===== config.mk =====
export PLATFORM = ihp-sg13g2
export DESIGN_NAME = esfa_benchmark_driver
export DESIGN_NICKNAME = d
export VERILOG_FILES = /design/src/rtl/esfa_bench_pkg.sv /design/src/rtl/esfa_sat_counter.sv /design/src/rtl/esfa_benchmark_driver.sv
export SDC_FILE = /design/constraint.sdc
export NUM_CORES = 1
export LEC_CHECK = 0
export BUFFER_PORTS_ARGS = -buffer_cell sg13g2_buf_4
export CAP_MARGIN = 20
export CORE_MARGIN = 20
export CORE_UTILIZATION = 49
export CTS_BUF_LIST = sg13g2_buf_4 sg13g2_buf_8
export CTS_CLUSTER_DIAMETER = 200
export DETAILED_ROUTE_END_ITERATION = 12
export GPL_TIMING_DRIVEN = 0
export PLACE_DENSITY = 0.69
export RECOVER_POWER = 25
export SYNTH_ARGS = -nofsm -noshare
export SYNTH_HDL_FRONTEND = slang
export SYNTH_SLANG_ARGS = --single-unit

===== constraint.sdc =====
create_clock -name clk -period 4 [get_ports clk]
set_input_delay 0.8 -clock clk [delete_from_list [all_inputs] [get_ports clk]]
set_output_delay 0.8 -clock clk [all_outputs]
set_load 0.05 [all_outputs]

===== src/rtl/esfa_bench_pkg.sv =====
// Shared types and default sizing for the ESFA benchmark driver.
package esfa_bench_pkg;

  typedef enum logic [2:0] {
    ST_IDLE,
    ST_ISSUE,
    ST_RUN,
    ST_GAP,
    ST_DONE
  } state_t;

  localparam int unsigned DEF_NUM_RUNS    = 16;
  localparam int unsigned DEF_ACK_TIMEOUT = 256;
  localparam int unsigned DEF_RUN_TIMEOUT = 65536;
  localparam int unsigned DEF_GAP_CYCLES  = 4;
  localparam int unsigned DEF_CYC_W       = 32;
  localparam int unsigned DEF_CNT_W       = 16;

endpackage


===== src/rtl/esfa_sat_counter.sv =====
// Saturating counter: clear, increment and add in one cycle.
// clear together with inc loads 1; the result sticks at all-ones instead of wrapping.
module esfa_sat_counter
  import esfa_bench_pkg::*;
#(
  parameter int unsigned W = DEF_CNT_W
) (
  input  logic         clk,
  input  logic         reset,
  input  logic         clear,
  input  logic         inc,
  input  logic         add,
  input  logic [W-1:0] add_val,
  output logic [W-1:0] count
);

  logic [W-1:0] base;
  logic [W-1:0] addend;
  logic [W:0]   sum;
  logic [W-1:0] count_next;

  // Next value: clear first, then add operands with a carry bit for saturation
  always_comb begin
    base       = clear ? '0 : count;
    addend     = add ? add_val : '0;
    sum        = {1'b0, base} + {1'b0, addend} + {{W{1'b0}}, inc};
    count_next = sum[W] ? '1 : sum[W-1:0];
  end

  // Counter register
  always_ff @(posedge clk) begin
    if (reset) count <= '0;
    else       count <= count_next;
  end

endmodule


===== src/rtl/esfa_benchmark_driver.sv =====
// ESFA benchmark run initiator: issues NUM_RUNS runs over the
// doRun/isRunning/wasSuccessful handshake, times each run and tallies results.
module esfa_benchmark_driver
  import esfa_bench_pkg::*;
#(
  parameter int unsigned NUM_RUNS    = DEF_NUM_RUNS,
  parameter int unsigned ACK_TIMEOUT = DEF_ACK_TIMEOUT,
  parameter int unsigned RUN_TIMEOUT = DEF_RUN_TIMEOUT,
  parameter int unsigned GAP_CYCLES  = DEF_GAP_CYCLES,
  parameter int unsigned CYC_W       = DEF_CYC_W,
  parameter int unsigned CNT_W       = DEF_CNT_W
) (
  input  logic             clk,
  input  logic             reset,
  input  logic             start,
  output logic             doRun,
  input  logic             isRunning,
  input  logic             wasSuccessful,
  output logic             busy,
  output logic             done,
  output logic             error,
  output logic [CNT_W-1:0] passCount,
  output logic [CNT_W-1:0] failCount,
  output logic [CYC_W-1:0] lastCycles,
  output logic [CYC_W-1:0] totalCycles
);

  localparam int unsigned IDX_W = $clog2(NUM_RUNS + 1);
  localparam int unsigned GAP_W = $clog2(GAP_CYCLES + 1);
  localparam logic [CYC_W-1:0] ACK_LAST  = CYC_W'(ACK_TIMEOUT - 1);
  localparam logic [CYC_W-1:0] RUN_LIMIT = CYC_W'(RUN_TIMEOUT);
  localparam logic [IDX_W-1:0] IDX_LAST  = IDX_W'(NUM_RUNS - 1);
  localparam logic [GAP_W-1:0] GAP_LAST  = GAP_W'(GAP_CYCLES - 1);

  state_t           state, next_state;
  logic             armed;
  logic [IDX_W-1:0] run_idx;
  logic [GAP_W-1:0] gap_cnt;
  logic [CYC_W-1:0] ack_cnt;
  logic [CYC_W-1:0] run_cnt;
  logic             start_campaign, ack, complete, timeout;

  // State register
  always_ff @(posedge clk) begin
    if (reset) state <= ST_IDLE;
    else       state <= next_state;
  end

  // Next state, handshake outputs and per-cycle event strobes
  always_comb begin
    next_state     = state;
    start_campaign = 1'b0;
    ack            = 1'b0;
    complete       = 1'b0;
    timeout        = 1'b0;
    doRun          = (state == ST_ISSUE);
    busy           = (state == ST_ISSUE) || (state == ST_RUN) || (state == ST_GAP);
    done           = (state == ST_DONE);
    case (state)
      ST_IDLE: begin
        if (start) begin
          start_campaign = 1'b1;
          next_state     = ST_ISSUE;
        end
      end
      ST_ISSUE: begin
        if (isRunning) begin
          ack        = 1'b1;
          next_state = ST_RUN;
        end else if (ack_cnt == ACK_LAST) begin
          timeout    = 1'b1;
          next_state = ST_DONE;
        end
      end
      ST_RUN: begin
        // Release is checked before the limit so a tie counts as a completed run
        if (!isRunning) begin
          complete   = 1'b1;
          next_state = (run_idx == IDX_LAST) ? ST_DONE : ST_GAP;
        end else if (run_cnt == RUN_LIMIT) begin
          timeout    = 1'b1;
          next_state = ST_DONE;
        end
      end
      ST_GAP: begin
        if (!isRunning && gap_cnt == GAP_LAST) next_state = ST_ISSUE;
      end
      ST_DONE: begin
        if (start && armed) begin
          start_campaign = 1'b1;
          next_state     = ST_ISSUE;
        end
      end
      default: next_state = ST_IDLE;
    endcase
  end

  // Campaign bookkeeping: error flag, restart qualifier, run index, gap count, last run
  always_ff @(posedge clk) begin
    if (reset) begin
      error      <= 1'b0;
      armed      <= 1'b0;
      run_idx    <= '0;
      gap_cnt    <= '0;
      lastCycles <= '0;
    end else begin
      armed   <= (state == ST_DONE) && (armed || !start);
      gap_cnt <= (state == ST_GAP && !isRunning) ? gap_cnt + 1'b1 : '0;
      if (start_campaign) begin
        error      <= 1'b0;
        run_idx    <= '0;
        lastCycles <= '0;
      end else begin
        if (timeout) error <= 1'b1;
        if (complete) begin
          run_idx    <= run_idx + 1'b1;
          lastCycles <= run_cnt;
        end
      end
    end
  end

  esfa_sat_counter #(.W(CNT_W)) u_pass (
    .clk(clk), .reset(reset), .clear(start_campaign),
    .inc(complete && wasSuccessful), .add(1'b0), .add_val('0), .count(passCount)
  );

  esfa_sat_counter #(.W(CNT_W)) u_fail (
    .clk(clk), .reset(reset), .clear(start_campaign),
    .inc(complete && !wasSuccessful), .add(1'b0), .add_val('0), .count(failCount)
  );

  // Held at zero outside ISSUE so every issue window starts fresh
  esfa_sat_counter #(.W(CYC_W)) u_ack_timer (
    .clk(clk), .reset(reset), .clear(state != ST_ISSUE),
    .inc(state == ST_ISSUE), .add(1'b0), .add_val('0), .count(ack_cnt)
  );

  // Loads 1 on the acknowledge cycle, then counts busy cycles
  esfa_sat_counter #(.W(CYC_W)) u_run_timer (
    .clk(clk), .reset(reset), .clear(ack),
    .inc(ack || (state == ST_RUN && isRunning)), .add(1'b0), .add_val('0), .count(run_cnt)
  );

  esfa_sat_counter #(.W(CYC_W)) u_total (
    .clk(clk), .reset(reset), .clear(start_campaign),
    .inc(1'b0), .add(complete), .add_val(run_cnt), .count(totalCycles)
  );

endmodule


==> flow_summary.ini, run 1 <==
[die]
n_tap_cell = 0
die_x_um = 240
initial_core_util = 0.500
fp-row-count = 52
io_pins = 105
coreArea_um2 = 39200
die-area_um2 = 57700
die_y_um = 240

[synthesis]
avgSynthCellArea_um2 = 14.8
synth_seq_cells = 173
ys_warn_count = 1
synthTopCellsByArea = dfrbpq_1 (43%), nand2_1 (9.0%), a21oi_1 (7.9%)
synth_top_cell_area_share = 0.432
synth.distinct_cells = 39
netlist_instances = 1324
syn-cell-area_um2 = 19600
seq_area_frac_synth = 0.432
synthFlopType = dfrbpq_1
yosys.area.top_type = dfrbpq_1

[power]
pwr-share-comb = 0.112
p_total_mw = 4.30
switching_power_mw = 0.906
p_sw_frac = 0.211
leakagePower_nw = 1080
seqPwrFrac = 0.551
power_density_nw_per_um2 = 182
p_int_mw = 3.40
power.share.clock = 0.337
ir_drop_mv = 4.76

[route]
drc_errors = 0
num_vias = 10100
firstDrtPassIters = 5
wl_um = 44700
routedWlPerCell_um = 25.8
vias_per_cell = 5.81
ant_nets = 0
drt_iter0_drc = 618

[final_layout]
syn2layout_area_growth_pct = 20.7
fin_nets = 1730
diodes = 0
final_util = 0.603
layout_common_cells = nand2_1 (244), buf_1 (222), dfrbpq_1 (173), tiehi (173), a21oi_1 (170)
layout_commonest_cell = nand2_1
layout-drive-gt1-share = 0.0979

[sta]
setup_viol = 0
slew_headroom = 0.848
fmax_mhz = 265
finalHoldViolCount = 0
fin_crit_sh = 0.942
fin_skew_ns = 0.00790
drv_fanout = 1
drv_slew = 0
tightestPinTransition_ns = 0.381
fin_crit_ns = 3.77
rsz0062_at_grt = false

[run_status]
status = finished with violations
violations = fanout limit

[clock_tree]
cts_max_path_buffers = 3
cts_sinks = 173
root_buffer = buf_8
cts_tree = done
clock_latency_ns = 0.31
htreeDepth = 5
cts_setup_buffers = 0
clkSlewWorstSetupHoldPaths_ns = 0.03
postCtsHoldBufs = 0
cts_buffers = 49

[global_routing]
antenna_found_initial = 0
grt_pass1_vias = 10000
grt_pass1_wl_um = 68800
grtUsageTotal = 0.102
overflow = 0
grt_start_max_net_pins = 17

[setup_path]
crit_fanout = 8
critPathCaptureType = flop
cp-start-kind = input port
critPathRequiredTime_ns = 4.17
cp.arrival_ns = 3.94
crit_type = input port to flop

[job]
max_cap_violations = 0

[worst_hold_path]
hold_path.class = flop to flop

[placement]
routabilityCongestion = 0.510
hpwlAfterDp_um = 35500
port_buffers = 103
## power by group through the flow
stage / combinational (mW) / clock [mW] / sequential [mW]
2_1_floorplan: 0.263 / 0 / 2.39
3_3_place_gp: 0.423 / 0 / 2.39
6_report: 0.483 / 1.45 / 2.37
5_1_grt: 0.532 / 1.54 / 2.37
3_5_place_dp: 0.483 / 0 / 2.39
4_1_cts: 0.485 / 1.46 / 2.37
## metal layers
metal   wire, um  global-route usage
Metal5        13                   0
Metal3     18800               0.153
Metal2     23000               0.255
Metal4      2930              0.0144
## cell usage after synthesis (2+ instances only)
cell type      count
xor2_1            40
nor4_1            19
buf_4             11
and3_1             6
nand2b_1          15
inv_1             40
mux2_1            15
nor2_1            67
xnor2_1           89
nand3_1           47
nor2_2             3
a21o_1            12
nor4_2             2
a21oi_1          170
nor3_1            28
a21oi_2           30
nand2_2            2
nor3_2             4
and3_2             6
nor2b_1           15
a221oi_1          11
or2_1              8
dfrbpq_1         173
and4_1            10
buf_2             12
nand3b_1           2
buf_1             87
o21ai_1           54
nand2_1          244
buf_8              6
nand4_1           36
dlygate4sd2_1      4
and2_1            37
a22oi_1           14
## registers in the layout (all words and copies together), names as in the netlist
register	flops
armed	1
error	1
gap_cnt	3
lastCycles	32
run_idx	5
state	3
u_ack_timer.count	32
u_fail.count	16
u_pass.count	16
u_run_timer.count	32
u_total.count	32
## worst max-delay path, cell delays in order
cell      delay [ns]
buf_4           0.07
or2_1           0.14
nor2_2          0.16
buf_2           0.15
buf_1           0.18
buf_1           0.18
buf_2           0.20
and2_1          0.16
xnor2_1         0.13
nand3_1         0.07
nor3_1          0.05
o21ai_1         0.15
nand4_1         0.19
a221oi_1        0.16
buf_1           0.22
nor3_1          0.08
or2_1           0.14
o21ai_1         0.12
buf_2           0.15
buf_4           0.12
buf_1           0.20
a21oi_1         0.11
## metrics by stage
stage               TNS (ns)  worst slack, ns  cell area (um2)  cells  hold slack [ns]
floorplan                  0            0.997            20900   1496            0.249
global placement           0            0.380            22400   1599            0.260
detailed placement     -3.75           -0.396            22900   1674            0.265
CTS                        0           0.0556            24100   1736            0.272
global route               0           0.0101            23700   1736            0.284
finish                     0            0.232            23700   1736            0.271
## what timing repair did
action,in CTS,in global routing
setup endpoints to repair,3,7
pin swaps,0,0
gates resized for setup,1,3
## cell type report
class                      count  area [um2]
buffer                       120        1100
clock buffer                  49        1160
clock inverter                13        70.8
fill                        2187       15600
inverter                      41         225
multi-input combinational    989        9820
sequential                   173        8480
tie                          173        1260
timing repair buffer         178        1580
## cell families (layout without fill, tap and decap cells)
kind of cell | Yosys count | in the layout | share of synthesized area
flops | 173 | 173 | 0.432
simple gates | 554 | 554 | 0.242
mux | 15 | 15 | 0.0139
xor+xnor | 129 | 129 | 0.0954
compound gates | 291 | 291 | 0.149
buf+inv | 161 | 401 | 0.0675
other cells | 1 | 173 | 0.000370
## path summary, 6_finish.rpt
path | startpoint | endpoint | slack, ns | cells after the start
worst max register to register | state[1] | u_total.count[5] | 0.25 | 21
worst min register to register | gap_cnt[0] | gap_cnt[0] | 0.27 | 1
worst max-delay path | isRunning | u_total.count[5] | 0.23 | 22
worst min-delay path | gap_cnt[0] | gap_cnt[0] | 0.27 | 1
Note: power is estimated with default switching activity, not from simulation.
==> inputs of run 2 (changes only) <==
--- a/config.mk
+++ b/config.mk
@@ -5,6 +5,7 @@
 export SDC_FILE = /design/constraint.sdc
 export NUM_CORES = 1
 export LEC_CHECK = 0
+export ABC_AREA = 1
 export BUFFER_PORTS_ARGS = -buffer_cell sg13g2_buf_4
 export CAP_MARGIN = 20
 export CORE_MARGIN = 20
@@ -13,7 +14,7 @@
 export CTS_CLUSTER_DIAMETER = 200
 export DETAILED_ROUTE_END_ITERATION = 12
 export GPL_TIMING_DRIVEN = 0
-export PLACE_DENSITY = 0.69
+export PLACE_DENSITY = 0.7
 export RECOVER_POWER = 25
 export SYNTH_ARGS = -nofsm -noshare
 export SYNTH_HDL_FRONTEND = slang
==> run 2 against run 1 <==
Effect of this change: the flow finishes with violations (fanout limit, setup timing); combinational power decreased by 13%; register-to-register slack got worse by 0.56 ns; worst setup slack got worse by 0.62 ns.
==> flow_summary.ini, run 2 <==
[power]
p_total_mw = 4.24
ir_drop_mv = 4.30
leakagePower_nw = 887
power_density_nw_per_um2 = 187

[setup_path]
critPathRequiredTime_ns = 4.18
cp.arrival_ns = 4.57
worstRegToRegCells = 54
crit_type = input port to flop
crit_fanout = 3
path_common_cell = buf_1
path_delay_family = buffers and inverters
slowest_delay_ns = 0.11
crit_slowest_cell = xnor2_1
critPathCaptureType = flop
cp.buffers_inverters = 36
cp-start-kind = input port
crit_cells = 53

[synthesis]
syn-cell-area_um2 = 17700
synth_compound_area_frac = 0.143
yosysMostFrequentCell = nand2_1
synth.distinct_cells = 31
netlist_instances = 1251
avgSynthCellArea_um2 = 14.1
yosys.area.top_type = dfrbpq_1
ys_top_cells_by_count = nand2_1 (192), inv_1 (174), dfrbpq_1 (173)
synthMuxAreaShare = 0
synth_top_cell_area_share = 0.480
synthTopCellsByArea = dfrbpq_1 (48%), a21oi_1 (8.4%), nand2_1 (7.9%)
synth_comb_area_leader = simple AND/OR/NAND/NOR gates
ys_warn_count = 1
synth-simple-area-share = 0.226
synthFlopType = dfrbpq_1
synth_seq_cells = 173
seq_area_frac_synth = 0.480
synth_xor_area_frac = 0.0600

[placement]
dp.cells = 1575
hpwlAfterDp_um = 28800
port_buffers = 103
routabilityCongestion = 0.513
preCtsSetupSlack_ns = -0.709

[die]
n_tap_cell = 0
fp-row-count = 49
initial_core_util = 0.503
die_x_um = 230
die_y_um = 230
coreArea_um2 = 35100
io_pins = 105
die-area_um2 = 52800

[route]
ant_nets = 0
vias_per_cell = 5.27
firstDrtPassIters = 5
routedWlPerCell_um = 22.3
num_vias = 9181
drt_iter0_drc = 472
wl_um = 38900
drc_errors = 0

[sta]
slew_headroom = 0.819
timing.hold.ws_ns = 0.269
setup_tns_ns = -8.16
post-route-worst-setup-slack_ns = -0.390
fin_crit_sh = 1.10
fin_skew_ns = 0.00931
drv_fanout = 1
fin_crit_ns = 4.39
finalHoldViolCount = 0
setup_viol = 32
rsz0062_at_grt = true
drv_slew = 0
tightestPinTransition_ns = 0.454
fmax_mhz = 228

[worst_hold_path]
whs_path_depth = 1
hold_path.class = flop to flop

[clock_tree]
clkSlewWorstSetupHoldPaths_ns = 0.03
cts_max_path_buffers = 3
root_buffer = buf_8
postCtsHoldBufs = 0
cts_sinks = 173
htreeDepth = 5
clock_latency_ns = 0.31
cts_tree = done
cts_buffers = 49

[global_routing]
grt_pass1_wl_um = 55600
overflow = 0
grt_start_max_net_pins = 17
grtUsageTotal = 0.0904
antenna_found_initial = 0
grt_pass1_vias = 8666

[job]
max_cap_violations = 0

[final_layout]
syn2layout_area_growth_pct = 28.7
fin_nets = 1735
layout-drive-gt1-share = 0.131
diodes = 0
layout_common_cells = buf_1 (243), nand2_1 (184), inv_1 (183)
layout_commonest_cell = buf_1
fin_cells = 1741

[run_status]
violations = fanout limit, setup timing
status = finished with violations
[run 2: cell types whose count changed in the layout (fill, tap and decap cells not counted), moves of 21 or more]
| cell | change |
|---|---|
| and2_1 | -35 |
| buf_1 | +21 |
| inv_1 | +130 |
| inv_2 | +24 |
| nand2_1 | -60 |
| nand3_1 | -24 |
| nand4_1 | -27 |
| nor2_1 | +52 |
| nor2_2 | +26 |
| o21ai_1 | +22 |
| xnor2_1 | -39 |
[run 2: logic make-up after synthesis]
family | Yosys count
simple gates | 487
compound gates | 265
buf+inv | 252
flops | 173
xor+xnor | 73
other cells | 1
[run 2: per-stage QoR]
stage	utilization	area, um2
after floorplan	-	18900
after global placement	0.581	20400
after detailed placement	0.591	20700
after CTS	0.630	22100
after global routing	0.647	22700
final	0.647	22700
[run 2: area by class of cell]
class / count / area, um2
clock inverters: 13 / 70.8
inverters: 197 / 1130
plain buffers: 54 / 481
tie cells: 173 / 1260
clock buffers: 49 / 1160
flip-flops and latches: 173 / 8480
multi-input cells: 825 / 7710
fillers: 1823 / 12400
repair buffers: 257 / 2430
[run 2: routing by layer]
metal | wire length [um] | global-route usage | part of all wire
Metal4 | 2200 | 0.00367 | 0.056
Metal3 | 16600 | 0.149 | 0.43
Metal5 | 0 | 0 | 0
Metal2 | 20100 | 0.217 | 0.52
[run 2: worst paths after layout]
path	start	end	slack (ns)
worst max-delay path	isRunning	u_run_timer.count[14]	-0.39
worst min-delay path	gap_cnt[0]	gap_cnt[0]	0.27
worst max register to register	state[2]	u_run_timer.count[14]	-0.31
worst min register to register	gap_cnt[0]	gap_cnt[0]	0.27
[run 2: power breakdown]
group	switching [mW]	internal [mW]	total, mW
Sequential	0.0114	2.37	2.38
Combinational	0.308	0.111	0.420
Clock	0.533	0.907	1.44
Total	0.852	3.39	4.24
[run 2: timing repair]
item	CTS	global route
setup buffers	5	102
pin swaps	4	24
endpoints found under the setup margin	61	75
endpoints found under the hold margin	0	0
resized for setup	22	45
==> inputs of run 3 (changes only) <==
--- a/config.mk
+++ b/config.mk
@@ -8,6 +8,7 @@
 export ABC_AREA = 1
 export BUFFER_PORTS_ARGS = -buffer_cell sg13g2_buf_4
 export CAP_MARGIN = 20
+export CORE_ASPECT_RATIO = 0.6
 export CORE_MARGIN = 20
 export CORE_UTILIZATION = 49
 export CTS_BUF_LIST = sg13g2_buf_4 sg13g2_buf_8
==> run 3 against run 2 <==
Effect of this change: the run still ends with fanout limit, setup timing unresolved; critical endpoint is now u_run_timer.count[23]; worst hold slack lost 0.0012 ns; register-to-register slack gained 0.14 ns; sequential power about the same; core utilization is 0.38 points lower; count of clock-buffer cells in the layout unchanged; largest cell class unchanged; total power grew 0.34%.
==> flow_summary.ini, run 3 (synthesis gave the netlist of run 2 again) <==
[die]
die_x_um = 285
n_tap_cell = 0
die-area_um2 = 53300
die_y_um = 187
coreArea_um2 = 35200
initial_core_util = 0.502
fp-row-count = 38
io_pins = 105

[sta]
post-route-worst-setup-slack_ns = -0.217
fin_skew_ns = 0.00730
drv_fanout = 1
setup_viol = 30
rsz0062_at_grt = true
finalHoldViolCount = 0
drv_slew = 0
slew_headroom = 0.806
fin_crit_ns = 4.22
fmax_mhz = 237
fin_crit_sh = 1.05
tightestPinTransition_ns = 0.486
timing.hold.ws_ns = 0.268

[clock_tree]
root_buffer = buf_8
clock_latency_ns = 0.31
cts_max_path_buffers = 3
cts_tree = done
clkSlewWorstSetupHoldPaths_ns = 0.03
cts_buffers = 49
postCtsHoldBufs = 0
htreeDepth = 5
cts_sinks = 173

[final_layout]
final_util = 0.643
syn2layout_area_growth_pct = 28.1
layout-drive-gt1-share = 0.142
seqCellArea_um2 = 8480
multi_input_area_um2 = 7740
fin_nets = 1715
diodes = 0
fillers = 1816
layout_commonest_cell = buf_1
layout_common_cells = buf_1 (220), inv_1 (182), nand2_1 (174)
fin_cells = 1721

[setup_path]
critPathRequiredTime_ns = 4.18
crit_slowest_cell = nand2_1
crit_type = input port to flop
r2r_start = state[1]
path_common_cell = nor2_2
cp.arrival_ns = 4.40
cp-start-kind = input port
worstRegToRegCells = 59
critPathCaptureType = flop
reg2reg_slack_ns = -0.17
worstReg2RegEnd = u_run_timer.count[23]
crit_fanout = 3
slowest_delay_ns = 0.11

[power]
p_total_mw = 4.26
leakagePower_nw = 899
power_density_nw_per_um2 = 188
ir_drop_mv = 4.79

[job]
max_cap_violations = 0

[route]
num_vias = 9216
routedWlPerCell_um = 22.8
firstDrtPassIters = 4
ant_nets = 0
drt_iter0_drc = 396
vias_per_cell = 5.36
wl_um = 39300
drc_errors = 0

[worst_hold_path]
hold_path.class = flop to flop
whs_path_depth = 1
hold_start = gap_cnt[0]
min_to = gap_cnt[0]

[run_status]
violations = fanout limit, setup timing
status = finished with violations

[global_routing]
grt_pass1_vias = 9219
overflow = 0
grtUsageTotal = 0.0957
grt_start_max_net_pins = 17
grt_pass1_wl_um = 59200
antenna_found_initial = 0

[placement]
hpwlAfterDp_um = 30300
preCtsSetupSlack_ns = -0.911
routabilityCongestion = 0.494
port_buffers = 103
dp.cells = 1575
run 3: critical path: cells and delay by family:
| kind | cells | cell delay, ns |
|---|---|---|
| buffers and inverters | 32 | 1.75 |
| AND/OR/NAND/NOR | 24 | 1.70 |
| AO/OA/AOI/OAI | 2 | 0.12 |
run 3: worst max-delay path by stage:
stage	startpoint	endpoint	slack, ns	depth (start not counted)
after floorplan	isRunning	u_run_timer.count[15]	0.15	54
after global placement	start	u_total.count[20]	-0.54	38
after detailed placement	start	u_total.count[19]	-0.91	40
after CTS	isRunning	u_run_timer.count[23]	0.008	57
after global routing	state[1]	u_run_timer.count[23]	-0.47	59
final	isRunning	u_run_timer.count[23]	-0.22	58
run 3: per-stage QoR:
stage,setup TNS [ns],instance area (um2)
floorplan,0,18900
global placement,-24.03,20400
global route,-11.22,22600
CTS,0,22100
finish,-3.88,22600
detailed placement,-46.71,20700
run 3: per-layer routing:
metal	vias up	wire [um]	track usage
Metal4	2	1380	0.00411
Metal2	4099	18900	0.210
Metal1	4880	-	-
Metal3	235	19000	0.173
Metal5	-	1	0
run 3: power breakdown:
group | switching, mW | internal (mW)
Sequential | 0.0103 | 2.37
Combinational | 0.321 | 0.114
Clock | 0.533 | 0.907
run 3: area by class of cell:
cell class	instances	area share
Sequential cell	173	0.375
Multi-Input combinational cell	825	0.342
Timing Repair Buffer	238	0.102
Tie cell	173	0.0555
Clock buffer	49	0.0511
Inverter	197	0.0502
Buffer	53	0.0205
Clock inverter	13	0.00313
run 3: repair_timing:
item	4_1_cts	5_1_grt
setup buffers	12	74
gates cloned	0	0
resized for setup	24	61
pin swaps	8	31
endpoints found under the setup margin	63	85
